**config.mk**
```make
export PLATFORM = ihp-sg13g2
export DESIGN_NAME = player_cmd_sequencer
export DESIGN_NICKNAME = d
export VERILOG_FILES = /design/src/rtl/game_isa_pkg.sv /design/src/rtl/cmd_fifo.sv /design/src/rtl/player_cmd_sequencer.sv
export SDC_FILE = /design/constraint.sdc
export NUM_CORES = 1
export LEC_CHECK = 0
export BUFFER_PORTS_ARGS = -buffer_cell sg13g2_buf_2
export CELL_PAD_IN_SITES_DETAIL_PLACEMENT = 1
export CELL_PAD_IN_SITES_GLOBAL_PLACEMENT = 1
export CORE_UTILIZATION = 39
export DETAILED_ROUTE_END_ITERATION = 8
export GPL_TIMING_DRIVEN = 0
export PLACE_DENSITY_LB_ADDON = 0.25
export SYNTH_ARGS = -nofsm -noshare
export SYNTH_HDL_FRONTEND = slang
export SYNTH_HIERARCHICAL = 1
export SYNTH_SLANG_ARGS = --single-unit
```
**constraint.sdc**
```tcl
create_clock -name clk -period 3.3 [get_ports clk]
set_input_delay 0 -clock clk [delete_from_list [all_inputs] [get_ports clk]]
set_output_delay 0 -clock clk [all_outputs]
set_load 0.005 [all_outputs]
```
**src/rtl/game_isa_pkg.sv**
```systemverilog
// Shared ISA definitions for the Player instruction bus: opcodes, directions,
// field positions, and the sequencer state encoding.
package game_isa_pkg;

  localparam logic [3:0] OP_NOP     = 4'd0;
  localparam logic [3:0] OP_HEAL    = 4'd1;
  localparam logic [3:0] OP_DMG     = 4'd2;
  localparam logic [3:0] OP_ATK_ADD = 4'd3;
  localparam logic [3:0] OP_ATK_SET = 4'd4;
  localparam logic [3:0] OP_MOVE    = 4'd5;
  localparam logic [3:0] OP_HP_SET  = 4'd6;

  localparam logic [1:0] DIR_UP    = 2'd0;
  localparam logic [1:0] DIR_LEFT  = 2'd1;
  localparam logic [1:0] DIR_DOWN  = 2'd2;
  localparam logic [1:0] DIR_RIGHT = 2'd3;

  localparam int OP_MSB  = 15;
  localparam int OP_LSB  = 12;
  localparam int ARG_MSB = 11;
  localparam int ARG_LSB = 4;

  typedef enum logic [1:0] {
    ST_IDLE      = 2'd0,
    ST_STAT      = 2'd1,
    ST_MOVE_HOLD = 2'd2
  } state_e;

  function automatic logic is_legal_stat(input logic [3:0] op);
    return (op == OP_HEAL) || (op == OP_DMG) || (op == OP_ATK_ADD) ||
           (op == OP_ATK_SET) || (op == OP_HP_SET);
  endfunction

  function automatic logic [15:0] stat_word(input logic [3:0] op, input logic [7:0] arg);
    logic [15:0] w;
    w = '0;
    w[OP_MSB:OP_LSB]   = op;
    w[ARG_MSB:ARG_LSB] = arg;
    return w;
  endfunction

  // The direction occupies the two low bits of the argument field.
  function automatic logic [15:0] move_word(input logic [1:0] dir);
    logic [15:0] w;
    w = '0;
    w[OP_MSB:OP_LSB]        = OP_MOVE;
    w[ARG_LSB+1:ARG_LSB]    = dir;
    return w;
  endfunction

endpackage

```
**src/rtl/cmd_fifo.sv**
```systemverilog
// Synchronous FIFO holding queued stat commands as {op, arg} words.
// Pushes when full and pops when empty are ignored.
module cmd_fifo #(
  parameter int DEPTH = 4,
  parameter int WIDTH = 12,
  parameter int CNT_W = $clog2(DEPTH) + 1
) (
  input  logic             clk,
  input  logic             reset,
  input  logic             push,
  input  logic [WIDTH-1:0] wdata,
  input  logic             pop,
  output logic [WIDTH-1:0] rdata,
  output logic             full,
  output logic             empty,
  output logic [CNT_W-1:0] count
);

  localparam int PTR_W = $clog2(DEPTH);

  logic [WIDTH-1:0] mem_q [DEPTH];
  logic [PTR_W-1:0] wr_ptr_q, wr_ptr_d;
  logic [PTR_W-1:0] rd_ptr_q, rd_ptr_d;
  logic [CNT_W-1:0] count_q, count_d;
  logic             do_push, do_pop;

  assign full    = (count_q == CNT_W'(DEPTH));
  assign empty   = (count_q == '0);
  assign do_push = push && !full;
  assign do_pop  = pop && !empty;

  // Power-of-two depth lets the pointers wrap by plain overflow.
  always_comb begin
    wr_ptr_d = wr_ptr_q;
    rd_ptr_d = rd_ptr_q;
    count_d  = count_q;
    if (do_push) wr_ptr_d = wr_ptr_q + PTR_W'(1);
    if (do_pop)  rd_ptr_d = rd_ptr_q + PTR_W'(1);
    case ({do_push, do_pop})
      2'b10:   count_d = count_q + CNT_W'(1);
      2'b01:   count_d = count_q - CNT_W'(1);
      default: count_d = count_q;
    endcase
  end

  // NOTE: sequential state uses non-blocking assignments so every flop sees pre-edge values.
  always_ff @(posedge clk) begin
    if (reset) begin
      wr_ptr_q <= '0;
      rd_ptr_q <= '0;
      count_q  <= '0;
    end else begin
      wr_ptr_q <= wr_ptr_d;
      rd_ptr_q <= rd_ptr_d;
      count_q  <= count_d;
    end
  end

  // NOTE: storage is deliberately not reset; the pointers and count alone define validity.
  always_ff @(posedge clk) begin
    if (do_push) mem_q[wr_ptr_q] <= wdata;
  end

  assign rdata = mem_q[rd_ptr_q];
  assign count = count_q;

endmodule

```
**src/rtl/player_cmd_sequencer.sv**
```systemverilog
// Serialises queued stat commands and latched keyboard moves onto the Player
// instruction bus: stats for one clk cycle, moves held until a 10 Hz tick.
module player_cmd_sequencer
  import game_isa_pkg::*;
#(
  parameter int FIFO_DEPTH = 4,
  parameter int CNT_W      = $clog2(FIFO_DEPTH) + 1
) (
  input  logic             clk,
  input  logic             reset,
  input  logic             tick_10hz,
  input  logic             move_valid,
  input  logic [1:0]       move_dir,
  input  logic             stat_valid,
  input  logic [3:0]       stat_op,
  input  logic [7:0]       stat_arg,
  output logic             stat_ready,
  output logic [15:0]      instruction,
  output logic             busy,
  output logic [CNT_W-1:0] fifo_count
);

  state_e      state_q, state_d;
  logic [15:0] instr_q, instr_d;
  logic        pend_q, pend_d;
  logic [1:0]  pend_dir_q, pend_dir_d;

  logic        advance;
  logic        fifo_push, fifo_pop;
  logic        fifo_full, fifo_empty;
  logic [11:0] fifo_rdata;

  // Illegal opcodes are still handshaked so the source is never stalled by them.
  assign stat_ready = !fifo_full;
  assign fifo_push  = stat_valid && stat_ready && is_legal_stat(stat_op);

  cmd_fifo #(
    .DEPTH (FIFO_DEPTH),
    .WIDTH (12),
    .CNT_W (CNT_W)
  ) u_fifo (
    .clk   (clk),
    .reset (reset),
    .push  (fifo_push),
    .wdata ({stat_op, stat_arg}),
    .pop   (fifo_pop),
    .rdata (fifo_rdata),
    .full  (fifo_full),
    .empty (fifo_empty),
    .count (fifo_count)
  );

  // A held move may only be replaced once the Player has sampled it on the tick.
  assign advance = (state_q != ST_MOVE_HOLD) || tick_10hz;

  always_ff @(posedge clk) begin
    if (reset) begin
      state_q    <= ST_IDLE;
      instr_q    <= 16'h0000;
      pend_q     <= 1'b0;
      pend_dir_q <= DIR_UP;
    end else begin
      state_q    <= state_d;
      instr_q    <= instr_d;
      pend_q     <= pend_d;
      pend_dir_q <= pend_dir_d;
    end
  end

  always_comb begin
    state_d = state_q;
    if (advance) begin
      if (!fifo_empty)  state_d = ST_STAT;
      else if (pend_q)  state_d = ST_MOVE_HOLD;
      else              state_d = ST_IDLE;
    end
  end

  // NOTE: every signal written here gets a default first so no latch is inferred.
  always_comb begin
    instr_d    = instr_q;
    fifo_pop   = 1'b0;
    pend_d     = pend_q;
    pend_dir_d = pend_dir_q;
    if (advance) begin
      if (!fifo_empty) begin
        fifo_pop = 1'b1;
        instr_d  = stat_word(fifo_rdata[11:8], fifo_rdata[7:0]);
      end else if (pend_q) begin
        instr_d = move_word(pend_dir_q);
        pend_d  = 1'b0;
      end else begin
        instr_d = stat_word(OP_NOP, 8'h00);
      end
    end
    // A fresh request in the issuing cycle is a new move, so it overrides the clear.
    if (move_valid && (state_q != ST_MOVE_HOLD)) begin
      pend_d     = 1'b1;
      pend_dir_d = move_dir;
    end
  end

  assign instruction = instr_q;
  assign busy        = (state_q != ST_IDLE);

endmodule

```
== Word level (Yosys, flattened, before mapping) ==
Memory sizes are Yosys's and may differ from the RTL's. A register that Yosys moved wholly into a read port is not among the register bits.
Index checks and enable logic that the tools add are counted.

* Flip-flop bits (word level): 28
* RAM bits: 48
* Output and inout port bits: 21
* Logic and storage cells: 53
* Memories kept: 1

{| class="wikitable"
|+ Memory list
! memory !! words !! width !! rd ports !! clocked after Yosys merged registers in !! wr ports !! line !! text
|-
| u_fifo.mem_q || 4 || 12 || 1 || 1 || 1 || cmd_fifo.sv:21 || <nowiki>logic [WIDTH-1:0] mem_q [DEPTH];</nowiki>
|}

* $add $sub $neg: 4
* Eq/ne operators: 9
* Muxes and demuxes: 14
* Reductions and logical operators: 18

{| class="wikitable"
|+ Operator list
! kind !! number
|-
| two-way mux 16 bit || 1
|-
| two-way mux 15 bit || 1
|-
| equality test 4 x 2 -> 1 bit, second input constant || 2
|-
| equality test 4 x 3 -> 1 bit, second input constant || 2
|-
| two-way mux 2 bit || 4
|-
| nonzero test 2 bit || 4
|-
| two-way mux 1 bit || 7
|-
| one-hot mux 3 bit (2 select lines) || 1
|-
| logical AND 1 bit || 5
|-
| logical OR 1 bit || 5
|-
| adder 2 x 1 -> 2 bit, second input constant || 2
|-
| equality test 4 x 1 -> 1 bit, second input constant || 1
|-
| adder 3 x 1 -> 3 bit, second input constant || 1
|-
| equality test 3 bit, second input constant || 1
|-
| logical NOT 3 bit || 1
|-
| subtractor 3 x 1 -> 3 bit, second input constant || 1
|-
| equality test 2 x 1 -> 1 bit, second input constant || 1
|-
| equality test 2 bit, second input constant || 1
|-
| logical NOT 1 bit || 2
|-
| inequality test 2 bit, second input constant || 1
|-
| AND reduction 2 bit || 1
|}

== Logic depth before layout (Yosys ltp) ==
Gate-level depths: netlist of run 1.

* Depth after elaboration: 9
* Mapped depth: 8

== Modules after synthesis ==
The synthesis of run 1 kept the hierarchy.

{| class="wikitable"
|+ By module, submodules not included
! module !! times used !! cells each !! area an instance (um2) !! seq. area each (um2)
|-
| cmd_fifo || 1 || 171 || 4,735.6 || 2,792.4
|-
| player_cmd_sequencer || 1 || 103 || 1,660.2 || 832.8
|}

== Least setup slack after synthesis of run 1 ==
No wires, ideal clock.

* Path kind: reg-to-reg
* Start: reg u_fifo.count_q[0] (netlist: u_fifo/count[0])
* End: mem u_fifo.mem_q[0][10]
* Setup time: 123 ps
* Arrival: 1,541 ps
* Data required time: 3,177 ps
* Setup slack: 1,636 ps
* Cell stages (with the launch flop): 8
* Path buffers: 1
* Path through: dfrbpq_1 -> nand2b_1 -> nor2_1 -> nor4_1 -> o21ai_1 -> nor3_1 -> buf_8 -> mux2_2

* Longest elaborated chain between the ends: 7

{| class="wikitable"
|+ RTL lines
! element !! line !! text
|-
| from (decl) || cmd_fifo.sv:24 || <nowiki>logic [CNT_W-1:0] count_q, count_d;</nowiki>
|-
| from (signal assigned) || cmd_fifo.sv:55 || <nowiki>count_q <= count_d;</nowiki>
|-
| equality test 3 bit || cmd_fifo.sv:27 || <nowiki>assign full = (count_q == CNT_W'(DEPTH));</nowiki>
|-
| net fifo_full || player_cmd_sequencer.sv:30 || <nowiki>logic fifo_full, fifo_empty;</nowiki>
|-
| logical NOT 1 bit || player_cmd_sequencer.sv:34 || <nowiki>assign stat_ready = !fifo_full;</nowiki>
|-
| logical AND 1 bit (2 in a row) || player_cmd_sequencer.sv:35 || <nowiki>assign fifo_push = stat_valid && stat_ready && is_legal_stat(stat_op);</nowiki>
|-
| net fifo_push || player_cmd_sequencer.sv:29 || <nowiki>logic fifo_push, fifo_pop;</nowiki>
|-
| logical AND 1 bit || cmd_fifo.sv:29 || <nowiki>assign do_push = push && !full;</nowiki>
|-
| two-way mux 1 bit || cmd_fifo.sv:61 || <nowiki>if (do_push) mem_q[wr_ptr_q] <= wdata;</nowiki>
|-
| two-way mux 1 bit (implied by the code) || cmd_fifo.sv:61 ||
|-
| to (decl) || cmd_fifo.sv:21 ||
|}

The timed path passes the listed nets, and every way through them passes these cells.

== Worst setup path after layout of run 1 ==
* Start: reg u_fifo.count_q[1] (netlist: u_fifo/count[1])
* End: mem u_fifo.mem_q[0][9]

The elaborated chain is that of the path after synthesis.

==> run_results.csv, run 1 <==
group,metric,value,unit
routing,drc,0,
critical_path,rrSetupSlack,0.82,ns
critical_path,crit_path_end,"u_fifo/mem_q[0][9]",
sta,fmax,403,MHz
critical_path,critPathArrivalTime,2.70,ns
critical_path,end_kind,"flip-flop",
critical_path,slowest_delay,0.48,ns
cts,cts_made_buffers,17,
sta,final-hold-violation-count,0,
floorplanning,num_io_pins,40,
layout,drive_gt1_share,20.6,%
outcome,violations,"max-fanout violations",
cts,clkTransAtPathRegs,0.03,ns
placement,place_congestion,0.459,
placement,dp_hpwl,8.70,mm
power,switching_share,15.9,%
routing,drt_first_pass_iters,4,
yosys,syn_avg_cell_area,23.3,µm²
sta,slew_violations,0,
sta,fin_skew,0.00345,ns
sta,fin_crit_sh,75.3,%
cts,htree_levels,4,
power,power_frac_seq,62.9,%
yosys,synth_area_leaders,"dfrbpq_1 57%, mux2_2 7.8%, mux4_1 7.1%",
global_routing,antenna_found_initial,0,
critical_path,reg2regPathDepth,9,
routing,first_iter_violations,106,
layout,nets,457,
critical_path,critPathMaxFanout,8,
sta,finalSetupViolations,0,
floorplanning,die_w,163,µm
yosys,ys_ff_latch,74,
floorplanning,num_rows,33,
floorplanning,die_area,26600,µm²
yosys,yosysTopAreaCellShare,56.7,%
routing,vias_per_cell,5.50,
outcome,status,"finished, violations left",
sta,fin_tns_setup,0,ns
sta,rsz0062_at_grt,"no",
cts,clock_path_buffers,2,
power,max-vdd-ir-drop,2.76,mV
global_routing,first_global_vias,2742,
routing,ant_nets,0,
yosys,yosysWarningCount,4,
layout,layout.cells.non_filler,442,
power,leakagePower,0.502,µW
critical_path,crit_family,"simple AND/OR/NAND/NOR gates",
sta,period_needed,2.48,ns
yosys,synth_area,6400,µm²
yosys,ys.flop_type,"dfrbpq_1",
min_path,hp-class,"in2reg",
placement,io_buffers,35,
yosys,yosysTopAreaCell,"dfrbpq_1",
sta,drv_fanout,1,
cts,cts_tree,"done",
layout,post-route-util,51.0,%
placement,dpl.cell_count,398,
floorplanning,n_tap_cell,0,
cts,root_buffer,"buf_4",
critical_path,cp_num_buf_inv,4,
floorplanning,start_util,40.2,%
global_routing,grt_max_degree,17,
global_routing,grt_use_total,6.43,%
run,cap_viol_max_count,0,
critical_path,path_class,"reg2reg",
routing,routedWlPerCell,26.3,µm
global_routing,grt_pass1_wl,18.5,mm
cts,post-cts-setup-buffers,0,
critical_path,cp-start-kind,"flip-flop",
critical_path,critPathSlowestCell,"nor4_1",
power,clkPwrFrac,27.7,%
yosys,synthDistinctLibCells,31,
global_routing,overflow,0,
layout,areaGrowthSynthToFinish,27.1,%
yosys,yosys-top-cells-count,"74 x dfrbpq_1, 25 x mux2_1, 25 x mux2_2",
yosys,netlist_instances,274,
critical_path,required,3.52,ns
layout,num_antenna_cells,0,
yosys,synth_most_common_cell,"dfrbpq_1",
routing,routed_wirelength,11.6,mm
critical_path,r2r_end,"u_fifo/mem_q[0][9]",
critical_path,worstPathCellList,"buf_8 > buf_1 > nor2_1 > nor4_1 > o21ai_1 > nor3_1 > buf_8 > buf_1 > mux2_2",
floorplanning,coreArea,15900,µm²
power,intPower,1870,µW
critical_path,startpoint,"u_fifo/count[1]",
critical_path,reg2reg_from,"u_fifo/count[1]",
power,p_sw,355,µW
yosys,seq_area_frac_synth,56.7,%
sta,slew_headroom,78.4,%
cts,insertion_delay,0.34,ns
floorplanning,die_h,163,µm
cts,clkSinkCount,74,
power,pwr-share-comb,9.4,%
routing,vias,2429,
sta,worst_slew_pin_slew,0.542,ns
critical_path,worst-path-stages,9,
power,p_per_area,274,nW/µm²
timing repair:
action | 4_1_cts | 5_1_grt
gates resized for setup | 0 | 0
hold buffers | 21 | 0
endpoints found under the hold margin | 61 | 0
worst min-delay path: stages:
cell and delay [ns]:
dlygate4sd3_1 0.34, buf_2 0.08, nor2_1 0.04
worst min-delay path by stage:
stage                 from  cells after the start         endpoint
4_1_cts              reset                      3        flip-flop
3_5_place_dp         reset                      2        flip-flop
2_1_floorplan        reset                      1  u_fifo/count[0]
6_report             reset                      3        flip-flop
5_1_grt              reset                      3        flip-flop
3_3_place_gp   move_dir[1]                      3    pend_dir_q[1]
area by class of cell:
| type | count | area (µm²) |
|---|---|---|
| timing repair buffer | 70 | 762 |
| sequential | 74 | 3630 |
| inverter | 8 | 43.5 |
| clock buffer | 17 | 392 |
| tie | 78 | 566 |
| multi-input combinational | 170 | 2450 |
| buffer | 19 | 252 |
| clock inverter | 6 | 32.7 |
| fill | 1010 | 7800 |
power groups by stage:
| stage | clock network (µW) | logic [µW] | registers [µW] |
|---|---|---|---|
| finish | 615 | 209 | 1400 |
| CTS | 627 | 209 | 1400 |
| floorplan | 0 | 147 | 1400 |
| global placement | 0 | 183 | 1410 |
| detailed placement | 0 | 192 | 1410 |
| global route | 666 | 230 | 1410 |
layer usage:
| metal | global-route usage [%] | wire (µm) | up-vias |
|---|---|---|---|
| Metal4 | 0 | 26 | 0 |
| Metal3 | 10.2 | 5130 | 14 |
| Metal5 | 0 | 0 | - |
| Metal1 | - | - | 1307 |
| Metal2 | 16.2 | 6490 | 1108 |
metrics by stage:
step,instance area (µm²),setup WS (ns),power [µW],hold slack (ns)
after floorplan,6940,1.64,1550,0.0527
after global placement,7260,1.22,1590,0.178
after detailed placement,7360,0.790,1610,0.142
after CTS,8130,0.794,2240,0.151
after global routing,8130,0.501,2310,0.137
final,8130,0.816,2230,0.156
cell families after synthesis:
| logic type | share of synthesized area, % |
|---|---|
| DFF | 56.7 |
| muxes | 22.0 |
| AOI/OAI and AO/OA | 5.11 |
| and+or+nand+nor | 10.5 |
| xor gates and xnor gates | 0.681 |
| other | 0.340 |
| buffers and inverters | 4.62 |
flip-flops by register name (all words and copies together), names as in the netlist, named ones only:
| register | count |
|---|---|
| instruction | 12 |
| u_fifo/count | 3 |
| u_fifo/mem_q | 48 |
| u_fifo/rd_ptr_q | 2 |
| pend_q | 1 |
| state_q | 2 |
| pend_dir_q | 2 |
| u_fifo/wr_ptr_q | 2 |
cells in the final DEF (no fill, tap or decap), drive strengths merged, types with 4 or more instances in the layout:
cell type / instances
dlygate4sd3: 21
a221oi: 5
a21oi: 15
buf: 85
nand2b: 6
tielo: 4
inv: 14
nor2b: 15
o21ai: 13
nor3: 14
dfrbpq: 74
mux4: 12
tiehi: 74
mux2: 50
nor2: 12
nand3: 11
Power figures use the tool's default switching activity.
==> run 2, diff against run 1 <==
- clock period: 3.3 -> 2.25 ns (I/O delays scaled with it)
==> run 2 against run 1 <==
The run still ends with max-fanout violations unresolved. Via count increased by 0.41%. Clock power increased by 46%. Routed wire length increased by 0.53%. Global-route usage about the same. Worst hold slack got worse by 0.021 ns. Final cell count increased by 0.90%. Non-clock buffer count increased by 4. Critical endpoint is now u_fifo/mem_q[2][5]. Largest cell class unchanged. Largest power group unchanged.
==> run_results.csv, run 2 (synthesis gave the netlist of run 1 again) <==
group,metric,value,unit
outcome,status,"finished, violations left",
outcome,violations,"max-fanout violations",
sta,period_needed,2.08,ns
floorplanning,num_io_pins,40,
layout,num_antenna_cells,0,
routing,vias_per_cell,5.47,
floorplanning,n_tap_cell,0,
critical_path,required,2.47,ns
layout,largest_reg_flops,48,
power,intPower,2750,µW
power,pwr-share-comb,9.5,%
power,p_per_area,399,nW/µm²
layout,layout_common_cells,"74 x dfrbpq_1, 74 x tiehi, 37 x buf_2",
cts,insertion_delay,0.34,ns
critical_path,path_class,"reg2reg",
cts,root_buffer,"buf_4",
routing,drt_first_pass_iters,4,
layout,post-route-util,51.4,%
min_path,hp-class,"in2reg",
power,power_frac_seq,63.0,%
sta,fin_ws,0.166,ns
critical_path,end_kind,"flip-flop",
critical_path,worstPathCellList,"buf_8 > buf_1 > nor2_1 > nor4_2 > o21ai_1 > buf_2 > buf_4 > nor3_2 > buf_8 > buf_1 > mux2_2",
placement,io_buffers,35,
layout,largest_register,"u_fifo/mem_q",
cts,clkSinkCount,74,
layout,layout.cells.non_filler,446,
power,p_sw,519,µW
sta,slew_headroom,82.2,%
floorplanning,die_area,26600,µm²
sta,final-hold-violation-count,0,
critical_path,critPathArrivalTime,2.30,ns
global_routing,grt_use_total,6.40,%
critical_path,slowest_delay,0.31,ns
critical_path,cp-start-kind,"flip-flop",
routing,vias,2439,
floorplanning,coreArea,15900,µm²
sta,finalSetupViolations,0,
cts,clock_path_buffers,2,
critical_path,critPathMaxFanout,8,
layout,areaGrowthSynthToFinish,28.1,%
sta,fmax,480,MHz
cts,cts_made_buffers,17,
floorplanning,die_w,163,µm
sta,timing.hold.ws,0.135,ns
sta,drv_fanout,1,
placement,place_congestion,0.459,
floorplanning,start_util,40.2,%
layout,nets,461,
critical_path,critPathSlowestCell,"nor4_2",
power,leakagePower,0.499,µW
routing,routed_wirelength,11.7,mm
sta,fin_crit_sh,92.6,%
global_routing,overflow,0,
floorplanning,die_h,163,µm
layout,drive_gt1_share,21.5,%
routing,routedWlPerCell,26.2,µm
sta,slew_violations,0,
run,cap_viol_max_count,0,
power,switching_share,15.9,%
power,clkPwrFrac,27.6,%
power,max-vdd-ir-drop,2.34,mV
sta,worst_slew_pin_slew,0.447,ns
cts,clkTransAtPathRegs,0.03,ns
global_routing,antenna_found_initial,0,
routing,drc,0,
global_routing,first_global_vias,2734,
sta,fin_skew,0.00324,ns
placement,dpl.cell_count,398,
routing,ant_nets,0,
global_routing,grt_pass1_wl,18.4,mm
global_routing,grt_max_degree,17,
placement,dp_hpwl,8.70,mm
cts,cts_tree,"done",
placement,dpl_worst_slack,-0.260,ns
cts,htree_levels,4,
floorplanning,num_rows,33,
routing,first_iter_violations,113,
power,p_total,3260,µW
run 2: path summary, 6_finish.rpt:
| path | start | endpoint | slack [ns] | cells after the start |
|---|---|---|---|---|
| setup / recovery | u_fifo/count[1] | u_fifo/mem_q[2][5] | 0.17 | 11 |
| setup reg to reg | u_fifo/count[1] | u_fifo/mem_q[2][5] | 0.17 | 11 |
| hold / removal | stat_valid | u_fifo/count[0] | 0.13 | 6 |
| hold reg to reg | instruction[6] | instruction[6] | 0.30 | 2 |
run 2: power groups by stage:
stage | registers [µW] | clock network [µW] | logic (µW)
final | 2060 | 900 | 309
after global routing | 2070 | 976 | 340
after CTS | 2060 | 920 | 306
after detailed placement | 2070 | 0 | 281
after global placement | 2070 | 0 | 268
after floorplan | 2050 | 0 | 216
run 2: critical path, delay by kind of cell, from the launching register on:
kind                   cells  cell delay, ns
AO/OA/AOI/OAI              1            0.11
AND/OR/NAND/NOR            3            0.60
buffers and inverters      6            0.80
flip-flops                 1            0.20
multiplexers               1            0.24
run 2: layout make-up:
type	instances	area, µm²
plain buffers	19	252
clock buffers	17	392
clock inverters	6	32.7
fillers	1004	7740
inverters	8	43.5
multi-input cells	170	2480
flip-flops and latches	74	3630
tie cells	78	566
repair buffers	74	800
run 2: repair_timing:
item | in CTS | in global routing
setup endpoints to repair | 24 | 24
setup buffers | 0 | 4
hold buffers | 20 | 1
hold endpoints to repair | 61 | 4
resized for setup | 1 | 2
run 2: per-stage QoR:
stage	TNS, ns	instance area, µm²
final	0	8190
after global routing	-0.245	8190
after CTS	-0.179	8120
after detailed placement	-5.07	7360
after global placement	0	7260
after floorplan	0	6940
run 2: metal layers:
| layer | track usage, % | wire length [µm] |
|---|---|---|
| Metal2 | 16.1 | 6450 |
| Metal3 | 10.2 | 5170 |
| Metal4 | 0 | 87 |
| Metal5 | 0 | 0 |
==> run 3, diff against run 2 <==
- CORE_ASPECT_RATIO: default -> 1.2
- HOLD_SLACK_MARGIN: default -> 0.06
- SLEW_MARGIN: default -> 20
==> run 3 against run 2 <==
The flow still finishes with violations (max-fanout violations). Critical path depth decreased by 1. Flip-flop and latch count unchanged. Sequential share of layout area is 0.088 points higher. Worst hold slack got worse by 0.0072 ns. Worst setup slack better by 0.091 ns. Register-to-register slack improved by 0.09 ns. Largest cell class unchanged. Total power down 0.24%.
==> run_results.csv, run 3 (synthesis gave the netlist of run 1 again) <==
group,metric,value,unit
global_routing,grt_use_total,6.29,%
power,p_total,3260,µW
floorplanning,die_h,175,µm
layout,largest_register,"u_fifo/mem_q",
outcome,violations,"max-fanout violations",
floorplanning,num_io_pins,40,
cts,clock_path_buffers,2,
critical_path,cp-start-kind,"flip-flop",
global_routing,grt_max_degree,17,
min_path,hp-class,"in2reg",
placement,postPlaceCellArea,7360,µm²
routing,vias_per_cell,5.50,
cts,root_buffer,"buf_4",
critical_path,end_kind,"flip-flop",
routing,wl_metal4,104,µm
sta,period_needed,1.99,ns
global_routing,first_global_vias,2745,
floorplanning,n_tap_cell,0,
power,p_per_area,398,nW/µm²
critical_path,critPathArrivalTime,2.21,ns
global_routing,grt_pass1_wl,18.5,mm
placement,dp_hpwl,8.73,mm
layout,nets,459,
sta,drv_fanout,1,
routing,routedWlPerCell,26.4,µm
critical_path,required,2.47,ns
routing,metal3_length,4.88,mm
routing,drc,0,
sta,rsz0062_at_grt,"no",
sta,worst_slew_pin_slew,0.439,ns
global_routing,antenna_found_initial,0,
sta,slew_headroom,82.5,%
sta,fin_skew,0.00325,ns
sta,fmax,502,MHz
cts,clkSinkCount,74,
layout,num_antenna_cells,0,
sta,fin_crit_sh,88.6,%
cts,cts_tree,"done",
min_path,holdCritStartpoint,"stat_valid",
routing,ant_nets,0,
sta,finalSetupViolations,0,
outcome,status,"finished, violations left",
floorplanning,start_util,40.3,%
routing,first_iter_violations,132,
routing,vias,2444,
critical_path,reg2reg_from,"u_fifo/count[1]",
layout,areaGrowthSynthToFinish,27.8,%
layout,layout_common_cells,"74 x dfrbpq_1, 74 x tiehi, 36 x buf_2",
floorplanning,die_area,26600,µm²
cts,insertion_delay,0.34,ns
floorplanning,num_rows,36,
run,cap_viol_max_count,0,
placement,io_buffers,35,
routing,routed_wirelength,11.7,mm
critical_path,critPathMaxFanout,8,
floorplanning,coreArea,15900,µm²
layout,fin_area,8170,µm²
placement,dpl.cell_count,398,
power,leakagePower,0.496,µW
cts,cts_made_buffers,17,
sta,final-hold-violation-count,0,
critical_path,startpoint,"u_fifo/count[1]",
layout,drive_gt1_share,21.4,%
placement,place_congestion,0.481,
sta,slew_violations,0,
floorplanning,die_w,152,µm
power,max-vdd-ir-drop,7.59,mV
layout,largest_reg_flops,48,
global_routing,overflow,0,
layout,layout.cells.non_filler,444,
critical_path,path_class,"reg2reg",
cts,clkTransAtPathRegs,0.03,ns
routing,drt_first_pass_iters,4,
routing,metal2_length,6.73,mm
cts,htree_levels,4,
-- run 3: metrics by stage --
step           setup slack [ns]  hold slack [ns]  utilization [%]  setup TNS [ns]
3_3_place_gp              0.173            0.177             45.7               0
5_1_grt                  0.0717            0.143             51.5               0
4_1_cts                  0.0508            0.113             51.4               0
3_5_place_dp             -0.244            0.147             46.4           -4.62
2_1_floorplan             0.586           0.0527                -               0
6_report                  0.258            0.128             51.5               0
-- run 3: what timing repair did --
action,in CTS,in global routing
pin swaps,0,0
resized for setup,3,0
hold buffers,21,0
setup buffers,0,2
endpoints found under the setup margin,32,24
endpoints found under the hold margin,63,0
-- run 3: worst paths after layout --
kind	to	cells past startpoint	slack, ns
max	u_fifo/mem_q[2][7]	10	0.26
min	u_fifo/count[0]	6	0.13
max reg2reg	u_fifo/mem_q[2][7]	10	0.26
min reg2reg	instruction[15]	2	0.30
-- run 3: layer usage --
metal	share of wire (%)	up-vias	track usage, %
Metal1	-	1314	-
Metal2	57	1103	16.6
Metal3	42	27	9.49
Metal4	0.89	0	0
Metal5	0	-	0
-- run 3: area by class of cell --
cell class / instances / area [µm²]
fill: 1003 / 7700
sequential: 74 / 3630
multi-input combinational: 170 / 2480
timing repair buffer: 72 / 784
tie: 78 / 566
clock buffer: 17 / 392
buffer: 19 / 252
inverter: 8 / 43.5
clock inverter: 6 / 32.7
-- run 3: worst max-delay path, stage by stage (launching register included) --
cell	delay, ns
dfrbpq_1	0.20
buf_8	0.08
buf_1	0.15
nor2_1	0.12
nor4_2	0.30
o21ai_1	0.12
buf_4	0.11
nor3_2	0.16
buf_8	0.13
buf_1	0.25
mux2_2	0.25
-- run 3: where the power goes --
part,internal [µW],switching [µW]
clock,544,354
combinational,202,103
sequential,2000,55.3
